$ cat src/rtl/line_raster_engine.sv
// line_raster_engine
//   Accepts one line op (two endpoints, color, dash pattern) and walks it with
//   Bresenham's algorithm, offering one {x, y, color} pixel per cycle.
//   Pixels masked by the dash pattern or lying off-screen cost one cycle each
//   and are never offered downstream.
//
// Ports
//   clk, rst_                      clock, synchronous active-high reset
//   in_x1/in_y1/in_x2/in_y2        line endpoints (unsigned, inclusive)
//   in_color, in_pattern           line color, dash mask (bit i gates pixel i)
//   in_rts / in_rtr                op handshake (in_rtr = idle, not in reset)
//   out_x/out_y/out_color          pixel being offered
//   out_rts / out_rtr              pixel handshake
//   busy                           line in progress
//
// Handshake rule (both sides): a transfer happens on a rising edge where rts
// and rtr are both high. While out_rts is high and out_rtr low, out_x, out_y
// and out_color hold, and out_rts only drops after a transfer or on reset.
module line_raster_engine #(
  parameter int COORD_W   = 10,
  parameter int COLOR_W   = 12,
  parameter int SCREEN_W  = 640,
  parameter int SCREEN_H  = 480,
  parameter int PATTERN_W = 16
) (
  input  logic                 clk,
  input  logic                 rst_,
  input  logic [COORD_W-1:0]   in_x1,
  input  logic [COORD_W-1:0]   in_y1,
  input  logic [COORD_W-1:0]   in_x2,
  input  logic [COORD_W-1:0]   in_y2,
  input  logic [COLOR_W-1:0]   in_color,
  input  logic [PATTERN_W-1:0] in_pattern,
  input  logic                 in_rts,
  output logic                 in_rtr,
  output logic [COORD_W-1:0]   out_x,
  output logic [COORD_W-1:0]   out_y,
  output logic [COLOR_W-1:0]   out_color,
  output logic                 out_rts,
  input  logic                 out_rtr,
  output logic                 busy
);

  localparam int ERR_W = COORD_W + 2;
  localparam int IDX_W = (PATTERN_W > 1) ? $clog2(PATTERN_W) : 1;
  localparam logic [COORD_W:0]   SCR_W    = SCREEN_W[COORD_W:0];
  localparam logic [COORD_W:0]   SCR_H    = SCREEN_H[COORD_W:0];
  localparam logic [IDX_W-1:0]   IDX_LAST = IDX_W'(PATTERN_W - 1);

  typedef enum logic [1:0] {
    IDLE  = 2'd0,
    SETUP = 2'd1,
    STEP  = 2'd2
  } state_t;

  state_t                   state;
  logic [COORD_W-1:0]       x1_q, y1_q, x2_q, y2_q;
  logic [COLOR_W-1:0]       color_q;
  logic [PATTERN_W-1:0]     pattern_q;
  logic [COORD_W-1:0]       dx;
  logic signed [ERR_W-1:0]  dy;
  logic signed [ERR_W-1:0]  err;
  logic                     sx_neg, sy_neg;
  logic [COORD_W-1:0]       cur_x, cur_y;
  logic [IDX_W-1:0]         idx;

  // Setup-time values derived from the latched endpoints.
  logic [COORD_W-1:0]       setup_dx, setup_ady;
  logic signed [ERR_W-1:0]  setup_dy, setup_err;

  // Step-time decisions.
  logic                     emittable, advance, at_end;
  logic signed [ERR_W:0]    e2, dx_ext, dy_ext;
  logic                     step_x, step_y;
  logic signed [ERR_W-1:0]  err_next;

  always_comb begin
    setup_dx  = (x2_q >= x1_q) ? (x2_q - x1_q) : (x1_q - x2_q);
    setup_ady = (y2_q >= y1_q) ? (y2_q - y1_q) : (y1_q - y2_q);
    setup_dy  = $signed(ERR_W'(0) - {2'b00, setup_ady});
    setup_err = $signed({2'b00, setup_dx}) + setup_dy;
  end

  always_comb begin
    emittable = pattern_q[idx] &&
                ({1'b0, cur_x} < SCR_W) && ({1'b0, cur_y} < SCR_H);
    // Suppressed pixels advance unconditionally; shown ones wait for out_rtr.
    advance   = (state == STEP) && (!emittable || out_rtr);
    at_end    = (cur_x == x2_q) && (cur_y == y2_q);

    // Both axis decisions use the pre-step e2 and may fire together.
    e2       = $signed({err, 1'b0});
    dx_ext   = $signed({3'b000, dx});
    dy_ext   = {dy[ERR_W-1], dy};
    step_x   = (e2 >= dy_ext);
    step_y   = (e2 <= dx_ext);
    err_next = err;
    if (step_x) err_next = err_next + dy;
    if (step_y) err_next = err_next + $signed({2'b00, dx});
  end

  always_ff @(posedge clk) begin
    if (rst_) begin
      state     <= IDLE;
      x1_q      <= '0;
      y1_q      <= '0;
      x2_q      <= '0;
      y2_q      <= '0;
      color_q   <= '0;
      pattern_q <= '0;
      dx        <= '0;
      dy        <= '0;
      err       <= '0;
      sx_neg    <= 1'b0;
      sy_neg    <= 1'b0;
      cur_x     <= '0;
      cur_y     <= '0;
      idx       <= '0;
    end else begin
      case (state)
        IDLE: begin
          if (in_rts) begin
            x1_q      <= in_x1;
            y1_q      <= in_y1;
            x2_q      <= in_x2;
            y2_q      <= in_y2;
            color_q   <= in_color;
            pattern_q <= in_pattern;
            state     <= SETUP;
          end
        end
        SETUP: begin
          dx     <= setup_dx;
          dy     <= setup_dy;
          err    <= setup_err;
          sx_neg <= (x2_q < x1_q);
          sy_neg <= (y2_q < y1_q);
          cur_x  <= x1_q;
          cur_y  <= y1_q;
          idx    <= '0;
          state  <= STEP;
        end
        STEP: begin
          if (advance) begin
            if (at_end) begin
              state <= IDLE;
            end else begin
              idx <= (idx == IDX_LAST) ? '0 : idx + 1'b1;
              err <= err_next;
              if (step_x) cur_x <= sx_neg ? cur_x - 1'b1 : cur_x + 1'b1;
              if (step_y) cur_y <= sy_neg ? cur_y - 1'b1 : cur_y + 1'b1;
            end
          end
        end
        default: state <= IDLE;
      endcase
    end
  end

  assign in_rtr    = (state == IDLE) && !rst_;
  assign busy      = (state != IDLE);
  assign out_rts   = (state == STEP) && emittable;
  assign out_x     = cur_x;
  assign out_y     = cur_y;
  assign out_color = color_q;

endmodule
$ cat config.mk
export PLATFORM = ihp-sg13g2
export DESIGN_NAME = line_raster_engine
export DESIGN_NICKNAME = d
export VERILOG_FILES = /design/src/rtl/line_raster_engine.sv
export SDC_FILE = /design/constraint.sdc
export NUM_CORES = 1
export LEC_CHECK = 0
export ABC_AREA = 1
export BUFFER_PORTS_ARGS = -buffer_cell sg13g2_buf_2
export CORE_ASPECT_RATIO = 2
export CORE_UTILIZATION = 61
export CTS_BUF_LIST = sg13g2_buf_16
export DETAILED_ROUTE_END_ITERATION = 6
export GPL_TIMING_DRIVEN = 1
export HOLD_SLACK_MARGIN = 0.02
export MAX_ROUTING_LAYER = Metal4
export PLACE_DENSITY = 0.95
export RECOVER_POWER = 50
export SLEW_MARGIN = 20
export SYNTH_ARGS = -nofsm -noshare
export SYNTH_HDL_FRONTEND = slang
export SYNTH_SLANG_ARGS = --single-unit
$ cat constraint.sdc
create_clock -name clk -period 2.75 [get_ports clk]
set_clock_uncertainty 0.15 [all_clocks]
set_input_delay 0.1375 -clock clk [delete_from_list [all_inputs] [get_ports clk]]
set_output_delay 0.1375 -clock clk [all_outputs]
set_load 0.03 [all_outputs]
Yosys cells after proc, flatten, opt, wreduce, memory -nomap -nowiden
Cells that the tools add are included.
{"block": "word_totals", "input_bits": 72, "out_inout_bits": 35, "wordCells": 92, "reg_bits": 129}
{"block": "op_classes", "add_sub_neg": 13, "eq_ne": 11, "n_reduce_logical": 17, "order_cmp": 9, "muxes": 27}
{"cell": "$mux 10", "count": 10}
{"cell": "$mux 12", "count": 4}
{"cell": "$pmux 10 s2", "count": 2}
{"cell": "$sub 10x10->10", "count": 4}
{"cell": "$add 12x11->12", "count": 2}
{"cell": "$pmux 12 s2", "count": 1}
{"cell": "$add 10x1->10 const B", "count": 2}
{"cell": "$eq 10x10->1", "count": 2}
{"cell": "$ge 10x10->1", "count": 2}
{"cell": "$lt 10x10->1", "count": 2}
{"cell": "$sub 10x1->10 const B", "count": 2}
{"cell": "$ge 13x11->1", "count": 1}
{"cell": "$le 13x11->1", "count": 1}
{"cell": "$add 11x11->12", "count": 1}
{"cell": "$mux 4", "count": 3}
{"cell": "$ne 2x2->1 const B", "count": 6}
{"cell": "$sub 1x10->11 const A", "count": 1}
{"cell": "$lt 10x10->1 const B", "count": 1}
{"cell": "$lt 10x9->1 const B", "count": 1}
{"cell": "$pmux 4 s2", "count": 1}
{"cell": "$reduce_and 4->1", "count": 2}
{"cell": "$logic_and 1x1->1", "count": 6}
{"cell": "$mux 2", "count": 3}
{"cell": "$pmux 2 s3", "count": 1}
{"cell": "13 further kinds", "count": 16}

Depth between registers and ports, before layout
Gate-level depths: netlist of the first run.
{"block": "logic_depth", "word_depth": 9, "mapped_depth": 33, "ltp_nobuf": 33}

Least setup slack after synthesis of the first run
Ideal clock, no wire load.
{"block": "synth_path", "kind": "register to register", "start": "reg x2_q[3]", "end": "reg err[9]", "arrival_time_ps": 2170, "synth_period_minus_slack_ps": 2442, "setup_slack_ps": 308, "stages_incl_launch_ff": 31, "n_path_buf": 1, "path_cell_list": "dfrbpq_1 inv_4 nand2_1 nand2_2 nor2_2 nand2_1 nand2_1 nand2_2 nand2_2 nand2_1 nand2_1 nand2_2 nand2_2 buf_8 mux2_1 xnor2_1 nor2_2 o21ai_1 nand2_2 nand3_1 nand3_1 nand3_1 nand2_2 nand2_2 nand3_1 nand2_2 nand2_2 nand3_1 nand2_2 nor2b_2 nor2_2"}
{"block": "synth_via", "elab_chain_cells": 4}
{"item": "from (decl)", "line": "57", "rtl": "logic [COORD_W-1:0] x1_q, y1_q, x2_q, y2_q;"}
{"item": "from (signal assigned)", "line": "125", "rtl": "x2_q <= in_x2;"}
{"item": "$sub 10x10->10 (tied with other cells)", "line": "78", "rtl": "setup_dx = (x2_q >= x1_q) ? (x2_q - x1_q) : (x1_q - x2_q);"}
{"item": "$mux 10 / $logic_and 1x1->1 (equally long branches)", "line": "78, 89"}
{"item": "$add 11x11->12 / $ne 2x2->1 (equally long branches)"}
{"item": "$pmux 12 s2 / $reduce_and 3->1 (equally long branches)"}
{"item": "to (signal assigned)", "line": "135", "rtl": "err <= setup_err;"}
{"item": "to (signal assigned)", "line": "149", "rtl": "err <= err_next;"}
{"item": "to (decl)", "line": "62", "rtl": "logic signed [ERR_W-1:0] err;"}
Several ways; a longest one is shown, not always the timed one.
A chain may end at the register's enable or synchronous reset.

Final worst setup path of the first run
{"block": "layout_path", "start": "reg y2_q[0]", "end": "reg err[8]"}
{"block": "layout_via", "elab_chain_cells": 5}
{"item": "from (decl)", "line": "57"}
{"item": "from (signal assigned)", "line": "126", "rtl": "y2_q <= in_y2;"}
{"item": "$sub 10x10->10 / $ge 10x10->1 (equally long branches)", "line": "79", "rtl": "setup_ady = (y2_q >= y1_q) ? (y2_q - y1_q) : (y1_q - y2_q);"}
{"item": "$mux 10", "line": "79"}
{"item": "$sub 1x10->11", "line": "80", "rtl": "setup_dy = $signed(ERR_W'(0) - {2'b00, setup_ady});"}
{"item": "$add 11x11->12", "line": "81", "rtl": "setup_err = $signed({2'b00, setup_dx}) + setup_dy;"}
{"item": "$pmux 12 s2", "line": "120", "rtl": "case (state)"}
Several ways; a longest one is shown, not always the timed one.

==> results of run 1 <==
==> worst max-delay path, cell delays in order, from the launching register on <==
cell and delay, ps:
dfrbpq_1 240, inv_4 50, nor2_1 310, inv_1 280, nand2_1 130, nand2_1 80, inv_1 90, o21ai_1 130
o21ai_1 210, xnor2_1 240, xnor2_1 210, buf_1 130, nor2_1 60, inv_1 170, nand3_1 180, nand3_1 100
nand2_2 80, nand2_2 50, nand3_1 160, buf_1 120, a221oi_1 190, nor2_1 70
==> area by class of cell <==
class / count / area [um2] / share of cell area, %
Multi-Input combinational cell: 963 / 9351 / 39.17
Sequential cell: 129 / 6356 / 26.62
Timing Repair Buffer: 402 / 3796 / 15.90
Clock buffer: 49 / 2223 / 9.309
Inverter: 200 / 1208 / 5.061
Tie cell: 129 / 936.2 / 3.921
Clock inverter: 1 / 5.443 / 0.02280
==> per-layer routing <==
layer / GRT usage, % / up-vias
Metal1: - / 5433
Metal5: - / -
Metal4: 13.08 / 0
Metal3: 25.58 / 3041
Metal2: 57.63 / 6771
==> what timing repair did <==
action                     CTS  global route
resized for setup           53            89
setup buffers               77            78
cloned                       0             0
hold buffers                70             0
setup endpoints to repair    7            36
pin swaps                   35            61
hold endpoints to repair    71             0
==> worst max path at each step <==
| stage | startpoint | to | slack (ps) |
|---|---|---|---|
| detailed placement | err[1]$_SDFFE_PP0P_ | err[11]$_SDFFE_PP0P_ | -200 |
| floorplan | x2_q[3]$_SDFFE_PP0P_ | err[9]$_SDFFE_PP0P_ | 310 |
| finish | y2_q[0]$_SDFFE_PP0P_ | err[8]$_SDFFE_PP0P_ | -860 |
| CTS | y1_q[3]$_SDFFE_PP0P_ | err[9]$_SDFFE_PP0P_ | -20 |
| global placement | err[1]$_SDFFE_PP0P_ | err[11]$_SDFFE_PP0P_ | -130 |
| global route | dy[0]$_SDFFE_PP0P_ | err[9]$_SDFFE_PP0P_ | -800 |
==> sequential cells by signal (all words and copies together), names as in the netlist, 4 cells and up <==
register and cells:
pattern_q 16, dy 11, dx 10, out_x 10, y2_q 10, out_color 12, x2_q 10, out_y 10
err 12, y1_q 10, idx 4, x1_q 10
==> cells in the final DEF (no fill, tap or decap), types with 9 or more instances in the layout <==
master	instances
nor2_1	98
buf_2	81
xnor2_1	46
and2_1	10
nand2_1	113
inv_2	26
nor2b_1	11
nor2_2	44
nor3_1	10
dfrbpq_2	20
buf_1	244
nand3_1	35
buf_16	49
a21oi_1	188
dlygate4sd3_1	70
dfrbpq_1	109
nand2_2	79
tiehi	129
inv_1	163
a22oi_1	24
nand2b_1	18
inv_4	11
xor2_1	38
o21ai_1	187
a21oi_2	16
a221oi_1	9
==> power by group through the flow <==
stage	logic (uW)	registers, uW	clock network, uW
after floorplan	1780	2980	0
after global placement	2340	3000	0
after detailed placement	2430	3010	0
after CTS	2890	3010	3480
after global routing	3930	3060	3690
final	3930	3060	3660
==> per-stage QoR <==
step / utilization, % / hold slack [ps] / cells / total power (uW)
floorplan: - / 116.0 / 1488 / 4759
global placement: 69.51 / 124.0 / 1628 / 5339
detailed placement: 69.51 / 129.0 / 1628 / 5437
CTS: 84.46 / 104.0 / 1825 / 9371
global route: 86.63 / 176.6 / 1873 / 10680
finish: 86.63 / 166.3 / 1873 / 10650
==> cell families (layout without fill, tap and decap cells) <==
| kind of cell | Yosys count | in the layout | synth area share, % |
|---|---|---|---|
| simple gates | 446 | 446 | 21.98 |
| buf+inv | 267 | 652 | 9.893 |
| flops | 129 | 129 | 37.05 |
| xor+xnor | 84 | 84 | 7.149 |
| compound gates | 431 | 431 | 23.67 |
| mux | 2 | 2 | 0.2128 |
| other cells | 1 | 129 | 0.04255 |
==> reports/results.md, run 1 <==
• **result of the run** complete, but fails checks
• **failing checks** design-rule violations, max-fanout violations, negative setup slack
• **hold-critical path endpoint** out_color[3]$_SDFFE_PP0P_
• **final antenna diode count** 0
• **Synth top area share** 37.05%
• **Crit. End Element** flip-flop
• **Sequential Power Share** 28.8%
• **count of cells along the worst register-to-register path** 21
• **first-pass GRT wire length** 102300 um
• **critical register-to-register path startpoint** y2_q[0]$_SDFFE_PP0P_
• **startpoint of the most critical hold path** out_color[3]$_SDFFE_PP0P_
• **top cell types by occurrence after synthesis** a21oi_1, o21ai_1, inv_1, nand2_1, dfrbpq_1
• **fill cell total of the finished layout** 612
• **count of state elements after synthesis** 129
• **Final Slew Violations** 0
• **Post-Syn Instances** 1360
• **number of well-tap cells placed** 0
• **Setup Slack @ Placement** -202.5 ps
• **relative slew slack** 61.86%
• **sequential fraction of the synthesis area** 37.05%
• **synth-to-layout area growth** 39.97%
• **transition time at the pin with the least slew margin** 956.4 ps
• **main area contributors after synthesis** dfrbpq_1, a21oi_1, o21ai_1
• **number of antenna violations at the first check in global routing** 0
• **clock network fraction of total power** 34.4%
• **input/output buffers** 106
• **share of the clock period used by the worst path** 131.1%
• **setup slack on the worst flop-to-flop path** -860 ps
• **initial cell density of the core** 61.89%
• **setup violators final** 42
• **CTS H-Tree Depth** 5
• **number of vias in the routed layout** 15250
• **number of iterations in the first detailed-routing pass** 7
• **number of nets in the finished design** 1946
• **switching part of the total** 37.06%
• **post-detailed-route wirelength per cell** 44.99 um
• **std cell rows** 62
• **critical path class** reg -> reg
• **via count of the first global-routing pass** 13000
• **clk buf depth** 3
• **Root Driver** buf_16
• **die height** 271.5 um
• **CTS tree** done
• **number of unique standard cell types used by synthesis** 35
• **RSZ-0062 raised after global routing** true
• **worst path required time** 2790 ps
• **Switching Power** 3948 uW
• **maximum resistive drop on vdd** 24.78 mV
• **R2R Path End** err[8]$_SDFFE_PP0P_
• **DR top layer** Metal4
• **GRT Util Overall** 31.48%
• **YS warnings** 1
• **maximum number of pins on one net before global-route repair** 17
• **final design instance area without fill** 0.02388 mm2
• **Worst Hold Depth** 2
• **remaining number of nets flagged by the antenna check after routing** 0
• **post-synth top area cell** dfrbpq_1
• **final weighted congestion in routability-driven placement** 0.6642
• **WL Metal4** 24750 um
• **fraction of layout cells with a size suffix above 1** 18.21%
• **Logic pwr share** 36.9%
• **Final Routed Wirelength** 84260 um
• **Hold WC Path Type** reg -> reg
• **setup_tns** -16350 ps
• **number of max-fanout violations in the final report** 1
• **mean area per synthesized cell** 12.54 um2
• **Die Footprint** 0.04160 mm2
• **Achievable Freq** 277.3 MHz
• **leakage component of the power** 0.5217 uW
• **x dimension of the die** 153.2 um
• **Metal3 Routed Length** 29670 um
• **cell with the most instances after synthesis** a21oi_1
• **prevailing post-synth register cell** dfrbpq_1
• **DRC** 39
• **maximum fanout along the worst path** 3
• **Core Box Area** 0.02756 mm2
• **endpoints failing hold** 0
• **count of boundary I/O pins** 107
• **summed instance area of the synthesized netlist** 0.01706 mm2
• **critical path launch point type** flip-flop
• **placed wire-length estimate** 32110 um
• **Max-Cap Viols** 0
• **length of routed wiring on Metal2** 29850 um
• **data arrival time at the worst-slack endpoint** 3650 ps
• **time the final worst path needs with I/O delays and setup** 3606 ps
• **global-route congestion overflow total** 0
• **number of vias per cell** 8.139
• **clock-pin slew reported for the worst setup and hold paths after clock tree synthesis** 20 ps
• **clock buffers created by TritonCTS** 49
• **clock latency at the later pin of the worst-skew pair** 340 ps
• **Int Pwr** 6705 uW
• **placed standard-cell area** 0.01916 mm2
• **power per unit of standard cell area** 446.2 mW/mm2
• **post-route setup slack** -855.9 ps
• **total clock sinks** 129
• **detailed router's first-iteration violation count** 3230
No activity file was read; power rests on OpenSTA's default activity.
==> run 2, diff against run 1 <==
--- a/config.mk
+++ b/config.mk
@@ -20,3 +20,4 @@
 export SYNTH_ARGS = -nofsm -noshare
 export SYNTH_HDL_FRONTEND = slang
 export SYNTH_SLANG_ARGS = --single-unit
+export TNS_END_PERCENT = 100
==> constraint.sdc (replaced) <==
create_clock -name clk -period 2.75 [get_ports clk]
set_clock_uncertainty 0.15 [all_clocks]
set_input_delay 0.1375 -clock clk [delete_from_list [all_inputs] [get_ports clk]]
set_output_delay 0.1375 -clock clk [all_outputs]
set_load 0.005 [all_outputs]
==> reports/results.md, run 2 (same netlist as run 1, synthesis figures left out) <==
• **Final Routed Wirelength** 80590 um, was 84260 um
• **placed wire-length estimate** 31530 um, was 32110 um
• **clock latency at the later pin of the worst-skew pair** 350 ps, was 340 ps
• **setup_tns** -13760 ps, was -16350 ps
• **RSZ-0062 raised after global routing** true, unchanged
• **maximum resistive drop on vdd** 18.37 mV, was 24.78 mV
• **count of buffer and inverter cells on the critical path** 2, was 6
• **crit path max-delay cell type** xnor2_1, was nor2_1
• **final weighted congestion in routability-driven placement** 0.6578, was 0.6642
• **number of iterations in the first detailed-routing pass** 7, unchanged
• **setup violators final** 35, was 42
• **number of vias in the routed layout** 15140, was 15250
• **post-detailed-route wirelength per cell** 42.75 um, was 44.99 um
• **final hold slack** 140.9 ps, was 166.3 ps
• **most common cell after layout, fill and taps aside** buf_1, unchanged
• **Final Slew Violations** 0, unchanged
• **WL Metal4** 23130 um, was 24750 um
• **initial cell density of the core** 61.89%, unchanged
• **maximum fanout along the worst path** 5, was 3
• **post-route setup slack** -915.5 ps, was -855.9 ps
• **Metal3 Routed Length** 28160 um, was 29670 um
• **final design instance area without fill** 0.02384 mm2, was 0.02388 mm2
• **area of combinational cells with multiple inputs** 0.009253 mm2, was 0.009351 mm2
• **CP delay by family, top** simple AND/OR/NAND/NOR gates, unchanged
• **number of nets in the finished design** 1958, was 1946
• **length of routed wiring on Metal2** 29310 um, was 29850 um
• **x dimension of the die** 153.2 um, unchanged
• **most frequent cells in the layout** buf_1, a21oi_1, o21ai_1, inv_1, tiehi, unchanged
• **failing checks** design-rule violations, max-fanout violations, negative setup slack, unchanged
• **DR top layer** Metal4, unchanged
• **critical path class** reg -> reg, unchanged
• **number of flip-flops in the largest register** 16, unchanged
• **Crit. End Element** flip-flop, unchanged
• **final antenna diode count** 0, unchanged
• **via count of the first global-routing pass** 12570, was 13000
• **std cell rows** 62, unchanged
• **Top reg by flops** pattern_q, unchanged
• **maximum number of pins on one net before global-route repair** 17, unchanged
• **share of the core filled with cells in the final layout** 86.48%, was 86.63%
• **storage element area** 0.006363 mm2, was 0.006356 mm2
• **number of max-fanout violations in the final report** 1, unchanged
• **worst path required time** 2790 ps, about the same
• **Max-Cap Viols** 0, unchanged
• **critical path launch point type** flip-flop, unchanged
• **CTS tree** done, unchanged
• **clock buffers created by TritonCTS** 49, unchanged
• **Die Footprint** 0.04160 mm2, unchanged
• **first-pass GRT wire length** 95370 um, was 102300 um
• **cell occurring most often along the worst timing path** nand2_2
• **remaining number of nets flagged by the antenna check after routing** 0, unchanged
• **number of vias per cell** 8.031, was 8.139
• **time the final worst path needs with I/O delays and setup** 3665 ps, was 3606 ps
• **power per unit of standard cell area** 439.4 mW/mm2, was 446.2 mW/mm2
• **data arrival time at the worst-slack endpoint** 3700 ps, was 3650 ps
• **placed standard-cell area** 0.01915 mm2, was 0.01916 mm2
• **global-route congestion overflow total** 0, unchanged
• **biggest cell delay along the critical path** 500 ps, was 310 ps
• **number of well-tap cells placed** 0, unchanged
• **die height** 271.5 um, unchanged
• **detailed router's first-iteration violation count** 2927, was 3230
• **fraction of layout cells with a size suffix above 1** 17.14%, was 18.21%
• **fill cell total of the finished layout** 595, was 612
• **synth-to-layout area growth** 39.74%, was 39.97%
• **Hold WC Path Type** in -> reg, was reg -> reg
• **power consumption** 10470 uW, was 10650 uW
• **result of the run** complete, but fails checks, unchanged
• **total clock sinks** 129, unchanged
• **CTS H-Tree Depth** 5, unchanged
• **relative slew slack** 74.06%, was 61.86%
• **DRC** 26, was 39
• **Root Driver** buf_16, unchanged
• **transition time at the pin with the least slew margin** 650.5 ps, was 956.4 ps
• **GRT Util Overall** 29.17%, was 31.48%
• **count of boundary I/O pins** 107, unchanged
• **Core Box Area** 0.02756 mm2, unchanged
• **number of antenna violations at the first check in global routing** 0, unchanged
• **input/output buffers** 106, unchanged
• **share of the clock period used by the worst path** 133.3%, was 131.1%
• **clock-pin slew reported for the worst setup and hold paths after clock tree synthesis** 20 ps, about the same
• **endpoints failing hold** 0, unchanged
• **Achievable Freq** 272.8 MHz, was 277.3 MHz
• **clk buf depth** 3, unchanged
• **leakage component of the power** 0.5267 uW, was 0.5217 uW
run 2: changes by cell type in the layout (fill, tap and decap cells not counted), sizes merged:
| cell | previous run | this run |
|---|---|---|
| buf | 381 | 393 |
run 2: repair_timing:
item / CTS / global route
resized for setup: 34 / 79
endpoints found under the setup margin: 6 / 14
pin swaps: 30 / 65
hold buffers: 70 / 0
hold endpoints to repair: 71 / 0
setup buffers: 80 / 78
run 2: tightest hold or removal path: cells and delay by family:
family                 cells  cell delay, ps
buffers and inverters      2             230
AND/OR/NAND/NOR            1              90
AO/OA/AOI/OAI              1              90
run 2: report_power, final:
group          internal (uW)  switching, uW
sequential              2840            222
clock                   2580           1030
combinational           1230           2580
total                   6650           3830
run 2: final timing paths:
| check | start | end | slack [ps] | cells after the start |
|---|---|---|---|---|
| max | x1_q[3]$_SDFFE_PP0P_ | err[9]$_SDFFE_PP0P_ | -920 | 32 |
| min | in_rts | y2_q[3]$_SDFFE_PP0P_ | 140 | 4 |
| max reg2reg | x1_q[3]$_SDFFE_PP0P_ | err[9]$_SDFFE_PP0P_ | -920 | 32 |
| min reg2reg | out_color[3]$_SDFFE_PP0P_ | out_color[3]$_SDFFE_PP0P_ | 150 | 2 |
run 2: final cells by class:
type / instances / share of cell area [%]
tie cells: 129 / 3.928
clock buffers: 49 / 9.325
multi-input cells: 963 / 38.82
clock inverters: 1 / 0.02284
inverters: 200 / 5.054
repair buffers: 414 / 16.15
flip-flops and latches: 129 / 26.70
run 2: through the flow:
step	worst slack (ps)	cells
finish	-915.5	1885
global route	-911.1	1885
CTS	-1.932	1826
detailed placement	-215.3	1626
global placement	-125.1	1626
floorplan	308.3	1488
run 2: layer usage:
| metal | vias to the layer above | track usage [%] |
|---|---|---|
| Metal3 | 2989 | 21.21 |
| Metal1 | 5456 | - |
| Metal2 | 6694 | 53.52 |
| Metal4 | 0 | 15.30 |
| Metal5 | - | - |
